This run uses the ASAP7 PDK with modified .lib files. The gates' delay, capacitance and power values were changed, so the results differ from those of the original ASAP7. The other PDK files (.lef, .gds, wire RC) are unchanged.

`src/rtl/bus_hs_pkg.sv`:
```
// Shared definitions for the valid/ready bus-handshake library
// (forward pipeline and backward skid buffer).
package bus_hs_pkg;

    localparam int unsigned L_DEFAULT = 8;

    // Bits needed to hold values 0..value-1; used for occupancy counters.
    function automatic int unsigned clog2(input int unsigned value);
        int unsigned result;
        int unsigned rem;
        result = 0;
        rem    = value - 1;
        while (rem > 0) begin
            result = result + 1;
            rem    = rem >> 1;
        end
        return result;
    endfunction

endpackage

```
`src/rtl/forward_pipe_stage.sv`:
```
// One forward-registered valid/data stage; ready passes back combinationally
// and an empty stage always accepts, which collapses bubbles.
module forward_pipe_stage
    import bus_hs_pkg::*;
#(
    parameter int unsigned L = L_DEFAULT
) (
    input  logic         clk,
    input  logic         rst_n,
    input  logic         in_valid,
    input  logic [L-1:0] in_data,
    output logic         in_ready,
    output logic         out_valid,
    output logic [L-1:0] out_data,
    input  logic         out_ready
);

    logic         valid_q;
    logic         valid_d;
    logic [L-1:0] data_q;
    logic [L-1:0] data_d;

    always_comb begin
        in_ready = out_ready | ~valid_q;
        valid_d  = valid_q;
        data_d   = data_q;
        if (in_ready) begin
            valid_d = in_valid;
            // Data only moves with a valid beat; an invalid slot keeps stale data.
            if (in_valid) begin
                data_d = in_data;
            end
        end
    end

    always_ff @(posedge clk or negedge rst_n) begin
        if (!rst_n) begin
            valid_q <= 1'b0;
            data_q  <= '0;
        end else begin
            valid_q <= valid_d;
            data_q  <= data_d;
        end
    end

    assign out_valid = valid_q;
    assign out_data  = data_q;

endmodule

```
`src/rtl/forward_pipe.sv`:
```
// Forward-registered valid/ready pipeline of DEPTH stages with combinational
// ready and an occupancy counter.
module forward_pipe
    import bus_hs_pkg::*;
#(
    parameter int unsigned L     = L_DEFAULT,
    parameter int unsigned DEPTH = 2
) (
    input  logic                      clk,
    input  logic                      rst,
    input  logic                      valid_f,
    output logic                      ready_f,
    input  logic [L-1:0]              data_f,
    output logic                      valid_b,
    input  logic                      ready_b,
    output logic [L-1:0]              data_b,
    output logic [clog2(DEPTH+1)-1:0] count
);

    localparam int unsigned CW = clog2(DEPTH + 1);

    // Element i is the link feeding stage i; element DEPTH is the output side.
    logic         vld [DEPTH+1];
    logic         rdy [DEPTH+1];
    logic [L-1:0] dat [DEPTH+1];

    assign vld[0]     = valid_f;
    assign dat[0]     = data_f;
    assign rdy[DEPTH] = ready_b;

    for (genvar i = 0; i < DEPTH; i++) begin : g_stage
        forward_pipe_stage #(
            .L(L)
        ) u_stage (
            .clk      (clk),
            .rst_n    (rst),
            .in_valid (vld[i]),
            .in_data  (dat[i]),
            .in_ready (rdy[i]),
            .out_valid(vld[i+1]),
            .out_data (dat[i+1]),
            .out_ready(rdy[i+1])
        );
    end

    assign ready_f = rdy[0];
    assign valid_b = vld[DEPTH];
    assign data_b  = dat[DEPTH];

    logic [CW-1:0] count_q;
    logic [CW-1:0] count_d;
    logic          push;
    logic          pop;

    always_comb begin
        push    = valid_f & ready_f;
        pop     = valid_b & ready_b;
        count_d = count_q;
        if (push && !pop) begin
            count_d = count_q + CW'(1);
        end else if (pop && !push) begin
            count_d = count_q - CW'(1);
        end
    end

    always_ff @(posedge clk or negedge rst) begin
        if (!rst) begin
            count_q <= '0;
        end else begin
            count_q <= count_d;
        end
    end

    assign count = count_q;

endmodule

```
`config.mk`:
```
export PLATFORM = asap7
export DESIGN_NAME = forward_pipe
export DESIGN_NICKNAME = d
export VERILOG_FILES = /design/src/rtl/bus_hs_pkg.sv /design/src/rtl/forward_pipe_stage.sv /design/src/rtl/forward_pipe.sv
export SDC_FILE = /design/constraint.sdc
export NUM_CORES = 1
export LEC_CHECK = 0
export ABC_CLOCK_PERIOD_IN_PS = 200
export BUFFER_PORTS_ARGS = -buffer_cell BUFx3_ASAP7_75t_R
export CAP_MARGIN = 20
export CORE_MARGIN = 1.5
export CORE_UTILIZATION = 38
export CORNER = TC
export DETAILED_ROUTE_END_ITERATION = 7
export GPL_TIMING_DRIVEN = 0
export RECOVER_POWER = 50
export SLEW_MARGIN = 20
export SYNTH_ARGS = -nofsm -noshare
export SYNTH_HDL_FRONTEND = slang
export SYNTH_SLANG_ARGS = --single-unit
export TC_NLDM_LIB_FILES = /design/modified/asap7sc7p5t_AO_RVT_TT_nldm_211120.lib /design/modified/asap7sc7p5t_INVBUF_RVT_TT_nldm_220122.lib /design/modified/asap7sc7p5t_OA_RVT_TT_nldm_211120.lib /design/modified/asap7sc7p5t_SIMPLE_RVT_TT_nldm_211120.lib /design/modified/asap7sc7p5t_SEQ_RVT_TT_nldm_220123.lib
```
`constraint.sdc`:
```
# times in ps, capacitances in fF
create_clock -name clk -period 200 [get_ports clk]
set_clock_uncertainty 5 [all_clocks]
set_input_delay 0 -clock clk [delete_from_list [all_inputs] [get_ports clk]]
set_output_delay 0 -clock clk [all_outputs]
set_load 5 [all_outputs]
```
`asap7_excerpts/config.mk`:
```
# From asap7/config.mk (excerpt)
# A value set with ?= is a default, which the design's own settings replace.
export DONT_USE_CELLS          = *x1p*_ASAP7* *xp*_ASAP7*
export DONT_USE_CELLS          += SDF* ICG*
export MIN_ROUTING_LAYER       ?= M2
export MIN_CLK_ROUTING_LAYER   ?= M4
export MAX_ROUTING_LAYER       ?= M7
```
`asap7_excerpts/tech.lef`:
```
# From asap7/lef/asap7_tech_1x_201209.lef (excerpt)
LAYER M2
  TYPE ROUTING ;
  DIRECTION HORIZONTAL ;
  WIDTH 0.018 ;
  PITCH 0.045 0.036 ;
END M2
LAYER M3
  TYPE ROUTING ;
  DIRECTION VERTICAL ;
  PITCH 0.036 ;
  WIDTH 0.018 ;
END M3
LAYER M4
  TYPE ROUTING ;
  DIRECTION HORIZONTAL ;
  PITCH 0.048 ;
  WIDTH 0.024 ;
END M4
LAYER M5
  TYPE ROUTING ;
  DIRECTION VERTICAL ;
  PITCH 0.048 ;
  WIDTH 0.024 ;
END M5
LAYER M6
  TYPE ROUTING ;
  DIRECTION HORIZONTAL ;
  PITCH 0.064 ;
  WIDTH 0.032 ;
END M6
LAYER M7
  TYPE ROUTING ;
  DIRECTION VERTICAL ;
  PITCH 0.064 ;
  WIDTH 0.032 ;
  TYPE ROUTING ;
  DIRECTION VERTICAL ;
END M7
# From asap7/lef/asap7sc7p5t_28_R_1x_220121a.lef (excerpt)
SITE asap7sc7p5t
  CLASS CORE ;
  SIZE 0.054 BY 0.270 ;
END asap7sc7p5t
```
`asap7_excerpts/setRC.tcl`:
```
# From asap7/setRC.tcl (excerpt)
# kohm/um and fF/um, for estimates until the routed wires are extracted.
set_layer_rc -layer M2 -resistance 4.62311E-02 -capacitance 1.84542E-01
set_layer_rc -layer M3 -resistance 3.63251E-02 -capacitance 1.53955E-01
set_layer_rc -layer M4 -resistance 2.03083E-02 -capacitance 1.89434E-01
set_layer_rc -layer M5 -resistance 1.93005E-02 -capacitance 1.71593E-01
set_layer_rc -layer M6 -resistance 1.18619E-02 -capacitance 1.76146E-01
set_layer_rc -layer M7 -resistance 1.25311E-02 -capacitance 1.47030E-01
set_wire_rc -signal -resistance 3.23151E-02 -capacitance 1.73323E-01
set_wire_rc -clock -resistance 5.13971E-02 -capacitance 1.44549E-01
```
`asap7_excerpts/modified/cells.lib`:
```
/* modified .lib: these are not the original PDK's values */
/* An excerpt, not the whole library; the values are the modified ones that the flow read. It holds,
   for a selection of cell families, the type with the most total area after synthesis of the first
   run. It also covers part of the worst setup path after layout of the first run. Delay tables are
   given for some arcs of that path, cut to the rows and columns near its slews and loads. Of an
   arc's conditions, only those that set its delay on the path are kept. The other tables are
   samples, cut to their first index points. All files have the units and conditions of the first.
   Everything else is left out. */
/* /design/modified/asap7sc7p5t_AO_RVT_TT_nldm_211120.lib (modified) */
library (asap7sc7p5t_AO_RVT_TT_nldm_211120) {
  delay_model : table_lookup;
  capacitive_load_unit (1,ff);
  leakage_power_unit : "1pW";
  time_unit : "1ps";
  voltage_unit : "1V";
  input_threshold_pct_fall : 50;
  input_threshold_pct_rise : 50;
  nom_voltage : 0.7;
  output_threshold_pct_fall : 50;
  output_threshold_pct_rise : 50;
  slew_lower_threshold_pct_fall : 10;
  slew_lower_threshold_pct_rise : 10;
  slew_upper_threshold_pct_fall : 90;
  slew_upper_threshold_pct_rise : 90;
  lu_table_template (delay_template_7x7_x1) {
    variable_1 : input_net_transition;
    variable_2 : total_output_net_capacitance;
  }
  power_lut_template (power_template_7x7_x1) {
    variable_1 : input_transition_time;
    variable_2 : total_output_net_capacitance;
  }
  cell (AO21x1_ASAP7_75t_R) {
    area : 0.08748;
    leakage_power () {
      value : 202.626;
    }
    pin (Y) {
      direction : output;
      function : "(A1 * A2) + (B)";
      timing () {
        related_pin : "B";
        timing_sense : positive_unate;
        timing_type : combinational;
        when : "(!A1 * A2)";
        cell_rise (delay_template_7x7_x1) {
          index_1 ("10, 20");
          index_2 ("0.72, 1.44, 2.88");
          values ( \
            "11.1705, 13.3958, 17.6095", \
            "13.3078, 15.5398, 19.7621" \
          );
        }
      }
      internal_power () {
        related_pin : "B";
        when : "(!A1 * !A2)";
        rise_power (power_template_7x7_x1) {
          index_1 ("5, 10, 20");
          index_2 ("0.72, 1.44");
          values ( \
            "0.0768147, 0.0798958", \
            "0.0736531, 0.0765601", \
            "0.0705554, 0.0730054" \
          );
        }
      }
    }
    pin (A1) {
      direction : input;
      capacitance : 0.405898;
      rise_capacitance : 0.405898;
      fall_capacitance : 0.39966;
    }
    pin (A2) {
      direction : input;
      capacitance : 0.416115;
      rise_capacitance : 0.416115;
      fall_capacitance : 0.415815;
    }
    pin (B) {
      direction : input;
      capacitance : 0.416638;
      rise_capacitance : 0.412092;
      fall_capacitance : 0.416638;
    }
  }
}
/* /design/modified/asap7sc7p5t_INVBUF_RVT_TT_nldm_220122.lib (modified) */
library (asap7sc7p5t_INVBUF_RVT_TT_nldm_211120) {
  lu_table_template (delay_template_7x7_x1) {
    variable_1 : input_net_transition;
    variable_2 : total_output_net_capacitance;
  }
  power_lut_template (power_template_7x7_x1) {
    variable_1 : input_transition_time;
    variable_2 : total_output_net_capacitance;
  }
  cell (BUFx6f_ASAP7_75t_R) {
    area : 0.1458;
    leakage_power () {
      value : 454.292;
    }
    pin (Y) {
      direction : output;
      function : "A";
      timing () {
        related_pin : "A";
        timing_sense : positive_unate;
        timing_type : combinational;
        cell_rise (delay_template_7x7_x1) {
          index_1 ("5, 10, 20");
          index_2 ("2.88, 5.76");
          values ( \
            "11.1636, 13.0039", \
            "12.4791, 14.3157", \
            "14.9914, 16.8205" \
          );
        }
        cell_fall (delay_template_7x7_x1) {
          index_1 ("5, 10, 20, 40");
          index_2 ("2.88, 5.76, 11.52");
          values ( \
            "12.0504, 13.7593, 16.6167", \
            "13.4412, 15.1515, 18.0147", \
            "16.1579, 17.844, 20.7075", \
            "20.728, 22.4977, 25.4608" \
          );
        }
      }
      internal_power () {
        related_pin : "A";
        rise_power (power_template_7x7_x1) {
          index_1 ("5, 10");
          index_2 ("2.88, 5.76, 11.52");
          values ( \
            "0.465669, 0.486763, 0.507801", \
            "0.456082, 0.475662, 0.496945" \
          );
        }
      }
    }
    pin (A) {
      direction : input;
      capacitance : 0.854038;
      rise_capacitance : 0.8532;
      fall_capacitance : 0.854038;
    }
  }
  cell (INVx1_ASAP7_75t_R) {
    area : 0.04374;
    leakage_power () {
      value : 60.3674;
    }
    pin (Y) {
      direction : output;
      function : "!A";
      timing () {
        related_pin : "A";
        timing_sense : negative_unate;
        timing_type : combinational;
        cell_rise (delay_template_7x7_x1) {
          index_1 ("5, 10");
          index_2 ("0.72, 1.44");
          values ( \
            "4.3515, 6.19999", \
            "5.4806, 7.31802" \
          );
        }
      }
    }
    pin (A) {
      direction : input;
      capacitance : 0.471145;
      rise_capacitance : 0.471145;
      fall_capacitance : 0.470932;
    }
  }
}
/* /design/modified/asap7sc7p5t_OA_RVT_TT_nldm_211120.lib (modified) */
library (asap7sc7p5t_OA_RVT_TT_nldm_211120) {
  lu_table_template (delay_template_7x7_x1) {
    variable_1 : input_net_transition;
    variable_2 : total_output_net_capacitance;
  }
  cell (OA21x2_ASAP7_75t_R) {
    area : 0.10206;
    leakage_power () {
      value : 325.414;
    }
    pin (Y) {
      direction : output;
      function : "(A1 * B) + (A2 * B)";
      timing () {
        related_pin : "A1";
        timing_sense : positive_unate;
        timing_type : combinational;
        cell_rise (delay_template_7x7_x1) {
          index_1 ("5, 10");
          index_2 ("1.44, 2.88");
          values ( \
            "18.3004, 21.5", \
            "19.6199, 22.8174" \
          );
        }
      }
    }
    pin (A1) {
      direction : input;
      capacitance : 0.404919;
      rise_capacitance : 0.399416;
      fall_capacitance : 0.404919;
    }
    pin (A2) {
      direction : input;
      capacitance : 0.42697;
      rise_capacitance : 0.426265;
      fall_capacitance : 0.42697;
    }
    pin (B) {
      direction : input;
      capacitance : 0.418037;
      rise_capacitance : 0.418037;
      fall_capacitance : 0.412531;
    }
  }
}
/* /design/modified/asap7sc7p5t_SIMPLE_RVT_TT_nldm_211120.lib (modified) */
library (asap7sc7p5t_SIMPLE_RVT_TT_nldm_211120) {
  lu_table_template (delay_template_7x7_x1) {
    variable_1 : input_net_transition;
    variable_2 : total_output_net_capacitance;
  }
  cell (AND2x4_ASAP7_75t_R) {
    area : 0.1458;
    leakage_power () {
      value : 326.535;
    }
    pin (Y) {
      direction : output;
      function : "(A * B)";
      timing () {
        related_pin : "B";
        timing_sense : positive_unate;
        timing_type : combinational;
        cell_fall (delay_template_7x7_x1) {
          index_1 ("5, 10");
          index_2 ("2.88, 5.76, 11.52, 23.04");
          values ( \
            "15.9351, 18.5729, 23.159, 31.5825", \
            "17.3592, 20.0261, 24.6046, 33.0449" \
          );
        }
      }
    }
    pin (A) {
      direction : input;
      capacitance : 0.879625;
      rise_capacitance : 0.879625;
      fall_capacitance : 0.86012;
    }
    pin (B) {
      direction : input;
      capacitance : 0.848319;
      rise_capacitance : 0.847487;
      fall_capacitance : 0.848319;
    }
  }
  cell (NAND2x1_ASAP7_75t_R) {
    area : 0.08748;
    leakage_power () {
      value : 208.017;
    }
    pin (Y) {
      direction : output;
      function : "(!A) + (!B)";
      timing () {
        related_pin : "A";
        timing_sense : negative_unate;
        timing_type : combinational;
        cell_rise (delay_template_7x7_x1) {
          index_1 ("5, 10, 20");
          index_2 ("0.72, 1.44, 2.88");
          values ( \
            "7.57528, 9.73915, 13.9596", \
            "8.82752, 11.0624, 15.2688", \
            "11.498, 13.6908, 17.9493" \
          );
        }
      }
    }
    pin (A) {
      direction : input;
      capacitance : 0.901067;
      rise_capacitance : 0.901067;
      fall_capacitance : 0.868114;
    }
    pin (B) {
      direction : input;
      capacitance : 0.901201;
      rise_capacitance : 0.899847;
      fall_capacitance : 0.901201;
    }
  }
  cell (NOR2x1_ASAP7_75t_R) {
    area : 0.08748;
    leakage_power () {
      value : 163.305;
    }
    pin (Y) {
      direction : output;
      function : "(!A * !B)";
      timing () {
        related_pin : "B";
        timing_sense : negative_unate;
        timing_type : combinational;
        cell_rise (delay_template_7x7_x1) {
          index_1 ("5, 10");
          index_2 ("0.72, 1.44");
          values ( \
            "6.16495, 8.37218", \
            "7.28509, 9.54705" \
          );
        }
      }
    }
    pin (A) {
      direction : input;
      capacitance : 1.07146;
      rise_capacitance : 1.03121;
      fall_capacitance : 1.07146;
    }
    pin (B) {
      direction : input;
      capacitance : 1.08838;
      rise_capacitance : 1.08838;
      fall_capacitance : 1.08574;
    }
  }
  cell (OR3x1_ASAP7_75t_R) {
    area : 0.08748;
    leakage_power () {
      value : 208.44;
    }
    pin (Y) {
      direction : output;
      function : "(A) + (B) + (C)";
      timing () {
        related_pin : "B";
        timing_sense : positive_unate;
        timing_type : combinational;
        cell_fall (delay_template_7x7_x1) {
          index_1 ("10, 20, 40");
          index_2 ("0.72, 1.44");
          values ( \
            "22.5708, 25.4034", \
            "24.4632, 27.297", \
            "28.0027, 30.871" \
          );
        }
      }
    }
    pin (A) {
      direction : input;
      capacitance : 0.615169;
      rise_capacitance : 0.615169;
      fall_capacitance : 0.612988;
    }
    pin (B) {
      direction : input;
      capacitance : 0.575184;
      rise_capacitance : 0.563413;
      fall_capacitance : 0.575184;
    }
    pin (C) {
      direction : input;
      capacitance : 0.575482;
      rise_capacitance : 0.562612;
      fall_capacitance : 0.575482;
    }
  }
  cell (TIEHIx1_ASAP7_75t_R) {
    area : 0.04374;
    leakage_power () {
      value : 1.42924;
    }
    pin (H) {
      direction : output;
      function : "1";
    }
  }
  cell (XNOR2x2_ASAP7_75t_R) {
    area : 0.16038;
    leakage_power () {
      value : 425.767;
    }
    pin (Y) {
      direction : output;
      function : "(A * B) + (!A * !B)";
      timing () {
        related_pin : "A";
        timing_sense : positive_unate;
        timing_type : combinational;
        when : "B";
        cell_rise (delay_template_7x7_x1) {
          index_1 ("5, 10, 20");
          index_2 ("1.44, 2.88, 5.76");
          values ( \
            "20.1097, 23.5035, 29.3317", \
            "21.17, 24.5633, 30.3927", \
            "23.2345, 26.6166, 32.4243" \
          );
        }
      }
    }
    pin (A) {
      direction : input;
      capacitance : 1.06019;
      rise_capacitance : 1.05555;
      fall_capacitance : 1.06019;
    }
    pin (B) {
      direction : input;
      capacitance : 1.02498;
      rise_capacitance : 1.02498;
      fall_capacitance : 0.910989;
    }
  }
}
/* /design/modified/asap7sc7p5t_SEQ_RVT_TT_nldm_220123.lib (modified) */
library (asap7sc7p5t_SEQ_RVT_TT_nldm_220123) {
  lu_table_template (delay_template_7x7) {
    variable_1 : input_net_transition;
    variable_2 : total_output_net_capacitance;
  }
  power_lut_template (passive_power_template_7x1) {
    variable_1 : input_transition_time;
  }
  cell (DFFASRHQNx1_ASAP7_75t_R) {
    area : 0.37908;
    leakage_power () {
      value : 435.718;
    }
    pin (QN) {
      direction : output;
      function : "IQN";
      timing () {
        related_pin : "CLK";
        timing_sense : non_unate;
        timing_type : rising_edge;
        cell_fall (delay_template_7x7) {
          index_1 ("20, 40");
          index_2 ("2.88, 5.76");
          values ( \
            "62.9064, 74.5918", \
            "67.8373, 79.5262" \
          );
        }
      }
    }
    pin (CLK) {
      direction : input;
      capacitance : 0.351803;
      rise_capacitance : 0.351803;
      fall_capacitance : 0.350433;
      internal_power () {
        when : "(!D * !RESETN * !SETN * !QN)";
        rise_power (passive_power_template_7x1) {
          index_1 ("5, 10, 20");
          values ( \
            "0.256333, 0.253544, 0.248859" \
          );
        }
      }
    }
    pin (D) {
      direction : input;
      capacitance : 0.426876;
      rise_capacitance : 0.426876;
      fall_capacitance : 0.424654;
    }
    pin (RESETN) {
      direction : input;
      capacitance : 0.56224;
      rise_capacitance : 0.56224;
      fall_capacitance : 0.560366;
    }
    pin (SETN) {
      direction : input;
      capacitance : 0.820382;
      rise_capacitance : 0.818702;
      fall_capacitance : 0.820382;
    }
    ff (IQN,IQNN) {
      clear : "!SETN";
      clocked_on : "CLK";
      next_state : "!D";
      preset : "!RESETN";
    }
  }
}
```
(results with the modified .lib)
# The excerpt's cells in the synthesized netlist of the first run
[synth_cell_usage]
columns = ["lib_cell", "count", "area_um2"]
rows = [
  ["DFFASRHQNx1", 20, 7.582],
  ["BUFx6f", 9, 1.312],
  ["AO21x1", 10, 0.875],
  ["OA21x2", 8, 0.816],
  ["NAND2x1", 9, 0.787],
  ["NOR2x1", 8, 0.700],
  ["INVx1", 12, 0.525],
  ["XNOR2x2", 2, 0.321],
  ["AND2x4", 1, 0.146],
  ["OR3x1", 1, 0.087],
  ["TIEHIx1", 1, 0.044],
  ["other types (8)", 24, 2.100],
  ["all cells", 105, 15.294],
]

# Slew, load and delay along the final worst setup path of the first run
# Extracted parasitics: loads include the wires, and delays are computed at the effective capacitance, not at the whole load.
[layout_launch]
path_type = "flip-flop to flip-flop"
launch_clock_arrival_ps = 31.0
[layout_arcs]
columns = ["lib_cell", "pins", "edges", "input_wire_delay_ps", "input_slew_ps", "load_cap_fF", "cell_delay_ps"]
rows = [
  ["DFFASRHQNx1", "CLK -> QN", "rise -> fall", 0.0, 20.6, 3.02, 63.5],
  ["OR3x1", "B -> Y", "fall -> fall", 0.2, 34.4, 1.00, 28.1],
  ["BUFx6f", "A -> Y", "fall -> fall", 0.1, 11.3, 2.45, 13.5],
  ["AND2x4", "B -> Y", "fall -> fall", 0.2, 5.7, 9.01, 20.5],
  ["BUFx12f", "A -> Y", "fall -> fall", 1.6, 19.6, 6.68, 16.5],
  ["NOR2x1", "B -> Y", "fall -> rise", 0.4, 7.3, 0.83, 7.0],
  ["AO21x1", "B -> Y", "rise -> rise", 0.1, 10.8, 0.92, 11.9],
  ["BUFx6f", "A -> Y", "rise -> rise", 0.1, 9.0, 0.46, 10.7],
]
[layout_capture]
t_arrival_ps = 205.4
t_required_ps = 213.8
slack_ps = 8.4

(results with the modified .lib)
==> impl_results.md, run 1 <==
* Status: finished clean
* Area Overhead vs Synth at 41.9%
* Cell Area, Synth at 15.3 sq um
* Number of antenna cells inserted at 0
* H-tree depth at 1
* Routed wl M4 at 14 microns
* Final setup margin at 8.42 ps
* M3 routed wirelength at 122 microns
* Post-DP HPWL at 189 microns
* M2 WL at 87 microns
* # setup viols final at 0
* Die X at 9.34 microns
* DRT Wirelength at 239 microns
* GR Overflow Total at 0
* Port buffer count at 23
* DRC violations left at 0
* WP data arrival at 205 ps
* Setup Slack @ Placement at 12.0 ps
* CP Data Required Time at 214 ps
* CP Launch Point: g_stage[0].u_stage.out_valid
* Setup TNS at 0 ps
* Most frequent cells in the layout: 52 x BUFx2, 20 x DFFASRHQNx1, 20 x TIEHIx1
* Sink Count at 20
* Worst setup path class: reg -> reg
* CP Capture Type: register
* Root Driver: BUFx2
* Most common cell after layout, fill and taps aside: BUFx2
* Final ANT Viol Nets at 0
* Design Area, Final at 21.7 sq um
* RR Startpoint: g_stage[0].u_stage.out_valid
* Sequential cell area fraction in the yosys report at 49.6%
* Drt via density at 4.50
* Initial DRC count at 12
* Syn avg cell area at 0.146 sq um
* Post-CTS Resized at 0
* Max_cap viols at 0
* Cts bufs inserted at 3
* Routability cong. at 0.458
* Via count at 1008
* Seq cells post-synth at 20
* Peak VDD IR at 4.78 mV
* Total power divided by cell area at 16700 mW/mm^2
* Wire length per cell at 1.07 microns
* Drt first pass iters at 2
* Fin cells at 224
* Tot Pwr at 0.363 mW
* Share of layout cells above drive strength 1 at 52.8%
* Hold Path Origin: ready_b
* Ports at 24
* Worst Reg-to-Reg Cells at 7
* DIE AREA at 87.3 sq um
* Period Utilization, post-route at 95.8%
* Final-report hold violation count at 0
* RSZ-0062 raised after global routing: false
* NumNets Final at 191
* Synth Instances at 105
* CORE AREA at 39.2 sq um
* First-pass GRT wire length at 400 microns
* Warnings from Yosys at 1
* GRT Util Overall at 3.57%
* FP Rows at 23
* Area after DPL at 19.5 sq um
* Min-Delay Path Depth at 5
* Crit start category: register
* Worst hold slack at 3.93 ps
* Final core utilization at 55.3%
* Worst-path clk slew at 21 ps
* Slew Limit Fails at 0
* Fmax at 5.22 GHz
* Maximum buffer depth of the clock tree at 2
* Post-Place Cells at 193
* Number of global-route vias before repair at 994
* Largest net degree at the start of global routing at 21
* Hold WC Path Type: in -> reg
* Cell variety after synth at 19
* CP Max Fanout at 10
* CTS tree: built
* Starting Density at 39.0%
* Static Leakage at 20.7 nW
* Worst skew pair latency at 32 ps
* Slew at the pin closest to its max-slew limit at 50.5 ps
* Chip height at 9.34 microns
* Tmin final at 192 ps
* Rel. slew slack at 84.2%
[worst paths after layout]
| check | end | slack, ps |
|---|---|---|
| max in group asynchronous | count[1] | 167 |
| max reg2reg | g_stage[0].u_stage.out_data[7] | 8 |
| min in group asynchronous | g_stage[0].u_stage.out_data[0] | 5 |
| min | g_stage[1].u_stage.out_valid | 4 |
| min reg2reg | g_stage[1].u_stage.out_valid | 58 |
| max | g_stage[0].u_stage.out_data[7] | 8 |
[cells in the mapped netlist]
cell         instances  area share, %
AND2x2               1           0.57
AND2x4               1           0.95
AND3x1               1           0.57
AO21x1              10            5.7
AO22x1               1           0.86
AOI21x1              1           0.76
BUFx12f              1            1.7
BUFx2               17            8.1
BUFx6f               9            8.6
DFFASRHQNx1         20             50
INVx1               12            3.4
INVx2                1           0.38
NAND2x1              9            5.1
NOR2x1               8            4.6
OA21x2               8            5.3
OAI21x1              1           0.76
OR3x1                1           0.57
TIEHIx1              1           0.29
XNOR2x2              2            2.1
[critical path, cell delays in order (launching register included)]
cell         delay [ps]
DFFASRHQNx1          64
OR3x1                28
BUFx6f               13
AND2x4               20
BUFx12f              16
NOR2x1                7
AO21x1               12
BUFx6f               11
[registers in the layout, indices dropped and copies added, names as in the netlist]
name,cells
g_stage.u_stage.out_data,16
count,2
g_stage.u_stage.out_valid,2
[logic make-up after synthesis]
kind of cell    count (synthesis)  share of synthesized area, %
buf+inv                        40                          22.2
compound gates                 21                          13.4
simple gates                   21                          12.4
flops                          20                          49.6
xor+xnor                        2                          2.10
other cells                     1                         0.286
[layout make-up]
type	instances	area, sq um
multi-input cells	44	4.27
inverters	13	0.583
clock buffers	4	0.335
plain buffers	27	2.81
fillers	241	17.5
tie cells	20	0.875
repair buffers	50	3.91
flip-flops and latches	20	7.58
well taps	46	1.34
[routing by layer]
| metal | track usage, % | share of wire [%] |
|---|---|---|
| M5 | 2.22 | 6.3 |
| M3 | 7.52 | 51 |
| M2 | 6.67 | 36 |
| M7 | 0 | 0 |
| M6 | 0 | 0 |
| M4 | 0.978 | 5.9 |
[report_power, final]
| part | total, mW | switching (mW) | internal, mW |
|---|---|---|---|
| clock | 0.0515 | 0.0285 | 0.0230 |
| combinational | 0.168 | 0.0713 | 0.0963 |
| sequential | 0.144 | 0.0140 | 0.130 |
[repair_timing]
item	CTS	global route
hold endpoints to repair	31	0
hold buffers	27	0
setup buffers	0	0
(Power assumes the default switching activity.)
==> run 2: changes to the inputs <==
==> constraint.sdc (replaced) <==
# times in ps, capacitances in fF
create_clock -name clk -period 200 [get_ports clk]
set_clock_uncertainty 5 [all_clocks]
set_input_delay 40 -clock clk [delete_from_list [all_inputs] [get_ports clk]]
set_output_delay 40 -clock clk [all_outputs]
set_load 5 [all_outputs]
(results with the modified .lib)
==> run 2 against run 1 <==
Compared with the run above:
- non-clock buffer count shrank 24
- combinational power shrank 2%
- critical path depth shrank 4
- core utilization shrank 4.2 points
- via count shrank 10%
- wire length shrank 5.4%
- design area shrank 7.6%
- maximum frequency shrank 1.4%
- sequential share of layout area grew 2.9 points
- hold slack gained 4.8 ps
- highest routed layer unchanged
==> impl_results.md, run 2 (synthesized netlist as in run 1, its figures left out) <==
* Status: finished clean
* Hold Path Origin: ready_b
* WP data arrival at 149 ps
* Post-DP HPWL at 189 microns
* RR Startpoint: g_stage[0].u_stage.out_valid
* CP Max Fanout at 4
* Psw at 0.113 mW
* Ports at 24
* Worst hold slack at 8.76 ps
* CORE AREA at 39.2 sq um
* Fmax at 5.15 GHz
* Internal power at 0.246 mW
* Worst setup path class: reg -> out
* Filler cells at 236
* Most common cell after layout, fill and taps aside: BUFx2
* Period Utilization, post-route at 97.1%
* Chip height at 9.34 microns
* Clk pwr share at 14.4%
* Sink Count at 20
* Max_cap viols at 0
* Port buffer count at 23
* Final core utilization at 51.1%
* Sw frac at 31.4%
* H-tree depth at 1
* Hold WC Path Type: in -> reg
* Final ANT Viol Nets at 0
* Number of antenna cells inserted at 0
* Maximum buffer depth of the clock tree at 2
* CP Data Required Time at 155 ps
* Setup Slack @ Placement at 12.0 ps
* Slew Limit Fails at 0
* Largest net degree at the start of global routing at 21
* Setup TNS at 0 ps
* Drt via density at 4.54
* Slew at the pin closest to its max-slew limit at 51.8 ps
* Die X at 9.34 microns
* Area Overhead vs Synth at 31.2%
* Final-report hold violation count at 0
* Root Driver: BUFx2
* GR Overflow Total at 0
* Total power divided by cell area at 17900 mW/mm^2
* DIE AREA at 87.3 sq um
* Most frequent cells in the layout: 23 x BUFx2, 22 x BUFx3, 20 x DFFASRHQNx1, 20 x TIEHIx1, 12 x INVx1
* Cts bufs inserted at 3
* Starting Density at 39.0%
* Wire length per cell at 1.13 microns
* Static Leakage at 19.2 nW
* Drt first pass iters at 2
* Tmin final at 194 ps
* DRT Wirelength at 226 microns
* Peak VDD IR at 4.95 mV
* Max reg flops at 16
* Flop pwr share at 39.9%
* CP Capture Type: output port
* NumNets Final at 167
* GRT Util Overall at 3.31%
* Combinational Power Share at 45.7%
* FP Rows at 23
* Crit start category: register
* Number of global-route vias before repair at 857
* Share of layout cells above drive strength 1 at 45.5%
* Routability cong. at 0.458
* Worst-path clk slew at 21 ps
* # setup viols final at 0
* Rel. slew slack at 83.8%
* Design Area, Final at 20.1 sq um
* Via count at 907
* DRC violations left at 0
* Final setup margin at 5.76 ps
* Initial DRC count at 4
* Area after DPL at 19.5 sq um
* CP Launch Point: g_stage[0].u_stage.out_valid
* Worst skew pair latency at 32 ps
* First-pass GRT wire length at 369 microns
* CTS tree: built
run 2: cell count changes in the layout (fill, tap and decap cells not counted):
cell | before | now
BUFx4f | 1 | 2
BUFx2 | 52 | 23
BUFx3 | 18 | 22
run 2: layout make-up:
type | instances | area, sq um | area share [%]
inverters | 13 | 0.583 | 2.91
tie cells | 20 | 0.875 | 4.36
plain buffers | 27 | 2.81 | 14.0
multi-input cells | 44 | 4.27 | 21.3
repair buffers | 26 | 2.26 | 11.3
flip-flops and latches | 20 | 7.58 | 37.8
clock buffers | 4 | 0.335 | 1.67
well taps | 46 | 1.34 | 6.69
run 2: final timing paths:
kind / to / slack, ps / depth (start not counted)
min reg2reg: g_stage[1].u_stage.out_valid / 45 / 1
min in group asynchronous: g_stage[0].u_stage.out_data[7] / 12 / 2
max in group asynchronous: count[1] / 161 / 2
max: ready_f / 6 / 3
max reg2reg: g_stage[0].u_stage.out_data[7] / 11 / 7
min: g_stage[1].u_stage.out_valid / 9 / 2
run 2: worst max-delay path, cell delays in order (launching register included):
cell and delay [ps]:
DFFASRHQNx1 61, OR3x1 27, BUFx6f 14, BUFx4f 15
run 2: power by group through the flow:
stage / Sequential, mW / Combinational [mW] / Clock (mW)
floorplan: 0.145 / 0.127 / 0
global placement: 0.146 / 0.162 / 0
detailed placement: 0.147 / 0.164 / 0
CTS: 0.144 / 0.164 / 0.0530
global route: 0.145 / 0.172 / 0.0549
finish: 0.143 / 0.164 / 0.0516
run 2: metrics by stage:
| step | instances | power [mW] |
|---|---|---|
| after detailed placement | 193 | 0.311 |
| final | 200 | 0.359 |
| after global routing | 200 | 0.371 |
| after global placement | 193 | 0.308 |
| after floorplan | 124 | 0.272 |
| after CTS | 198 | 0.361 |
run 2: what timing repair did:
| item | 4_1_cts | 5_1_grt |
|---|---|---|
| resized for setup | 0 | 1 |
| hold buffers | 1 | 0 |
| endpoints found under the hold margin | 20 | 0 |
| setup buffers | 0 | 2 |
| endpoints found under the setup margin | 0 | 1 |
run 2: layer usage:
metal	wire, microns	share of wire, %	vias up	global-route usage (%)
M3	106	47	36	5.99
M6	0	0	0	0
M7	0	0	-	0
M4	14	6.2	18	0.932
M1	-	-	375	-
M2	85	38	478	6.71
M5	20	8.8	0	2.80
==> run 3: changes to the inputs <==
SETUP_SLACK_MARGIN = 10.0   (was default)
(results with the modified .lib)
==> run 3 against run 2 <==
Compared with the run above:
- sequential share of layout area is 0.17 points higher
- clock-buffer cell count stayed put
- die area stayed put
- first-iteration DRC count is 75% lower
- largest power group unchanged
- critical endpoint is now g_stage[1].u_stage.out_data[6]
- largest cell class unchanged
- core utilization is 0.22 points lower
- register-to-register slack better by 2 ps
- clock power is 0.8% lower
==> impl_results.md, run 3 (synthesized netlist as in run 1, its figures left out) <==
* Share of layout cells above drive strength 1 at 44.8%
* FP Rows at 23
* WP data arrival at 200 ps
* H-tree depth at 1
* NumNets Final at 167
* Psw at 0.112 mW
* Fin cells at 200
* Most frequent cells in the layout: 26 x BUFx2, 20 x DFFASRHQNx1, 20 x TIEHIx1, 20 x BUFx3, 13 x INVx1
* # setup viols final at 0
* Root Driver: BUFx2
* Period Utilization, post-route at 93.2%
* DIE AREA at 87.3 sq um
* Worst reg-to-reg setup slack at 14 ps
* Max_cap viols at 0
* Internal power at 0.244 mW
* Post-Place Cells at 193
* Drt first pass iters at 2
* CTS tree: built
* Slew at the pin closest to its max-slew limit at 51.6 ps
* RSZ-0062 raised after global routing: false
* Setup Slack @ Placement at 12.0 ps
* CP Max Fanout at 10
* Rel. slew slack at 83.9%
* Max reg flops at 16
* CORE AREA at 39.2 sq um
* Hold WC Path Type: in -> reg
* Most common cell after layout, fill and taps aside: BUFx2
* DRC violations left at 0
* Status: finished clean
* DRT Wirelength at 226 microns
* Design Area, Final at 20.0 sq um
* Worst-path clk slew at 20 ps
* Peak VDD IR at 5.05 mV
* Crit-path most repeated cell: BUFx2
* Drt via density at 4.52
* Tmin final at 186 ps
* Fmax at 5.36 GHz
* Clk pwr share at 14.4%
* Initial DRC count at 1
* Worst skew pair latency at 32 ps
* Combinational Power Share at 45.5%
* Via count at 904
* Largest net degree at the start of global routing at 21
* GRT Util Overall at 3.36%
* Port buffer count at 23
* Flop pwr share at 40.1%
* Number of antenna cells inserted at 0
* Worst path max stage delay at 53 ps
* Crit-path slowest cell: DFFASRHQNx1
* CP Capture Type: register
* Slew Limit Fails at 0
* Die X at 9.34 microns
* Total power divided by cell area at 17900 mW/mm^2
* Tot Pwr at 0.357 mW
* Area after DPL at 19.5 sq um
* Final ANT Viol Nets at 0
* Maximum buffer depth of the clock tree at 2
* Post-DP HPWL at 189 microns
* Number of global-route vias before repair at 870
* Critical path's top delay family: buffers and inverters
* Worst hold slack at 8.79 ps
* Crit-path cells: BUFx2 > INVx1 > AOI21x1 > BUFx2 > NAND2x1 > OA21x2 > BUFx2
* Area Overhead vs Synth at 30.6%
* Routability cong. at 0.458
* GR Overflow Total at 0
* Final core utilization at 50.9%
* Cts bufs inserted at 3
* Final-report hold violation count at 0
* Ports at 24
* Starting Density at 39.0%
* Worst setup path class: reg -> reg
* Sink Count at 20
* Wire length per cell at 1.13 microns
* First-pass GRT wire length at 374 microns
* Final setup margin at 13.5 ps
* CP Data Required Time at 213 ps
* Buffers plus inverters on the worst setup path at 4
* Crit start category: register
* Setup TNS at 0 ps
* Sw frac at 31.4%
* Static Leakage at 18.9 nW
* Chip height at 9.34 microns
run 3: changes by cell type in the layout (fill, tap and decap cells not counted):
cell	change
BUFx4f	-1
BUFx2	+3
INVx1	+1
BUFx3	-2
INVx2	-1
run 3: area by class of cell:
| type | instances | area (sq um) |
|---|---|---|
| sequential | 20 | 7.58 |
| clock buffer | 4 | 0.335 |
| fill | 237 | 19.3 |
| multi-input combinational | 44 | 4.27 |
| buffer | 27 | 2.74 |
| tap | 46 | 1.34 |
| inverter | 13 | 0.569 |
| timing repair buffer | 26 | 2.26 |
| tie | 20 | 0.875 |
run 3: final timing paths:
kind / start / to / cells past startpoint
setup / recovery: g_stage[1].u_stage.out_valid / g_stage[1].u_stage.out_data[6] / 7
hold / removal: ready_b / g_stage[1].u_stage.out_valid / 2
setup reg to reg: g_stage[1].u_stage.out_valid / g_stage[1].u_stage.out_data[6] / 7
hold reg to reg: g_stage[0].u_stage.out_valid / g_stage[1].u_stage.out_valid / 2
max in group asynchronous: rst / count[1] / 2
min in group asynchronous: rst / g_stage[0].u_stage.out_data[7] / 2
run 3: what timing repair did:
item,in CTS,in global routing
setup endpoints to repair,2,1
setup buffers,2,0
pin swaps,0,1
resized for setup,0,2
hold buffers,1,0
endpoints found under the hold margin,20,0
run 3: metal layers:
metal  routed length [microns]  track usage (%)  up-vias
M2                          86             6.79      471
M4                          14            0.932       18
M5                          20             2.80        0
M7                           0                0        -
M6                           0                0        0
M3                         105             6.10       40
M1                           -                -      375
run 3: power groups by stage:
stage | clock, mW | sequential, mW | combinational, mW
4_1_cts | 0.0530 | 0.143 | 0.166
3_3_place_gp | 0 | 0.146 | 0.162
3_5_place_dp | 0 | 0.147 | 0.164
6_report | 0.0512 | 0.143 | 0.162
2_1_floorplan | 0 | 0.145 | 0.127
5_1_grt | 0.0547 | 0.145 | 0.170
run 3: worst reg2reg max path: stages, from the launching register on:
cell and delay, ps:
DFFASRHQNx1 53, BUFx2 19, INVx1 9, AOI21x1 20
BUFx2 29, NAND2x1 10, OA21x2 18, BUFx2 12
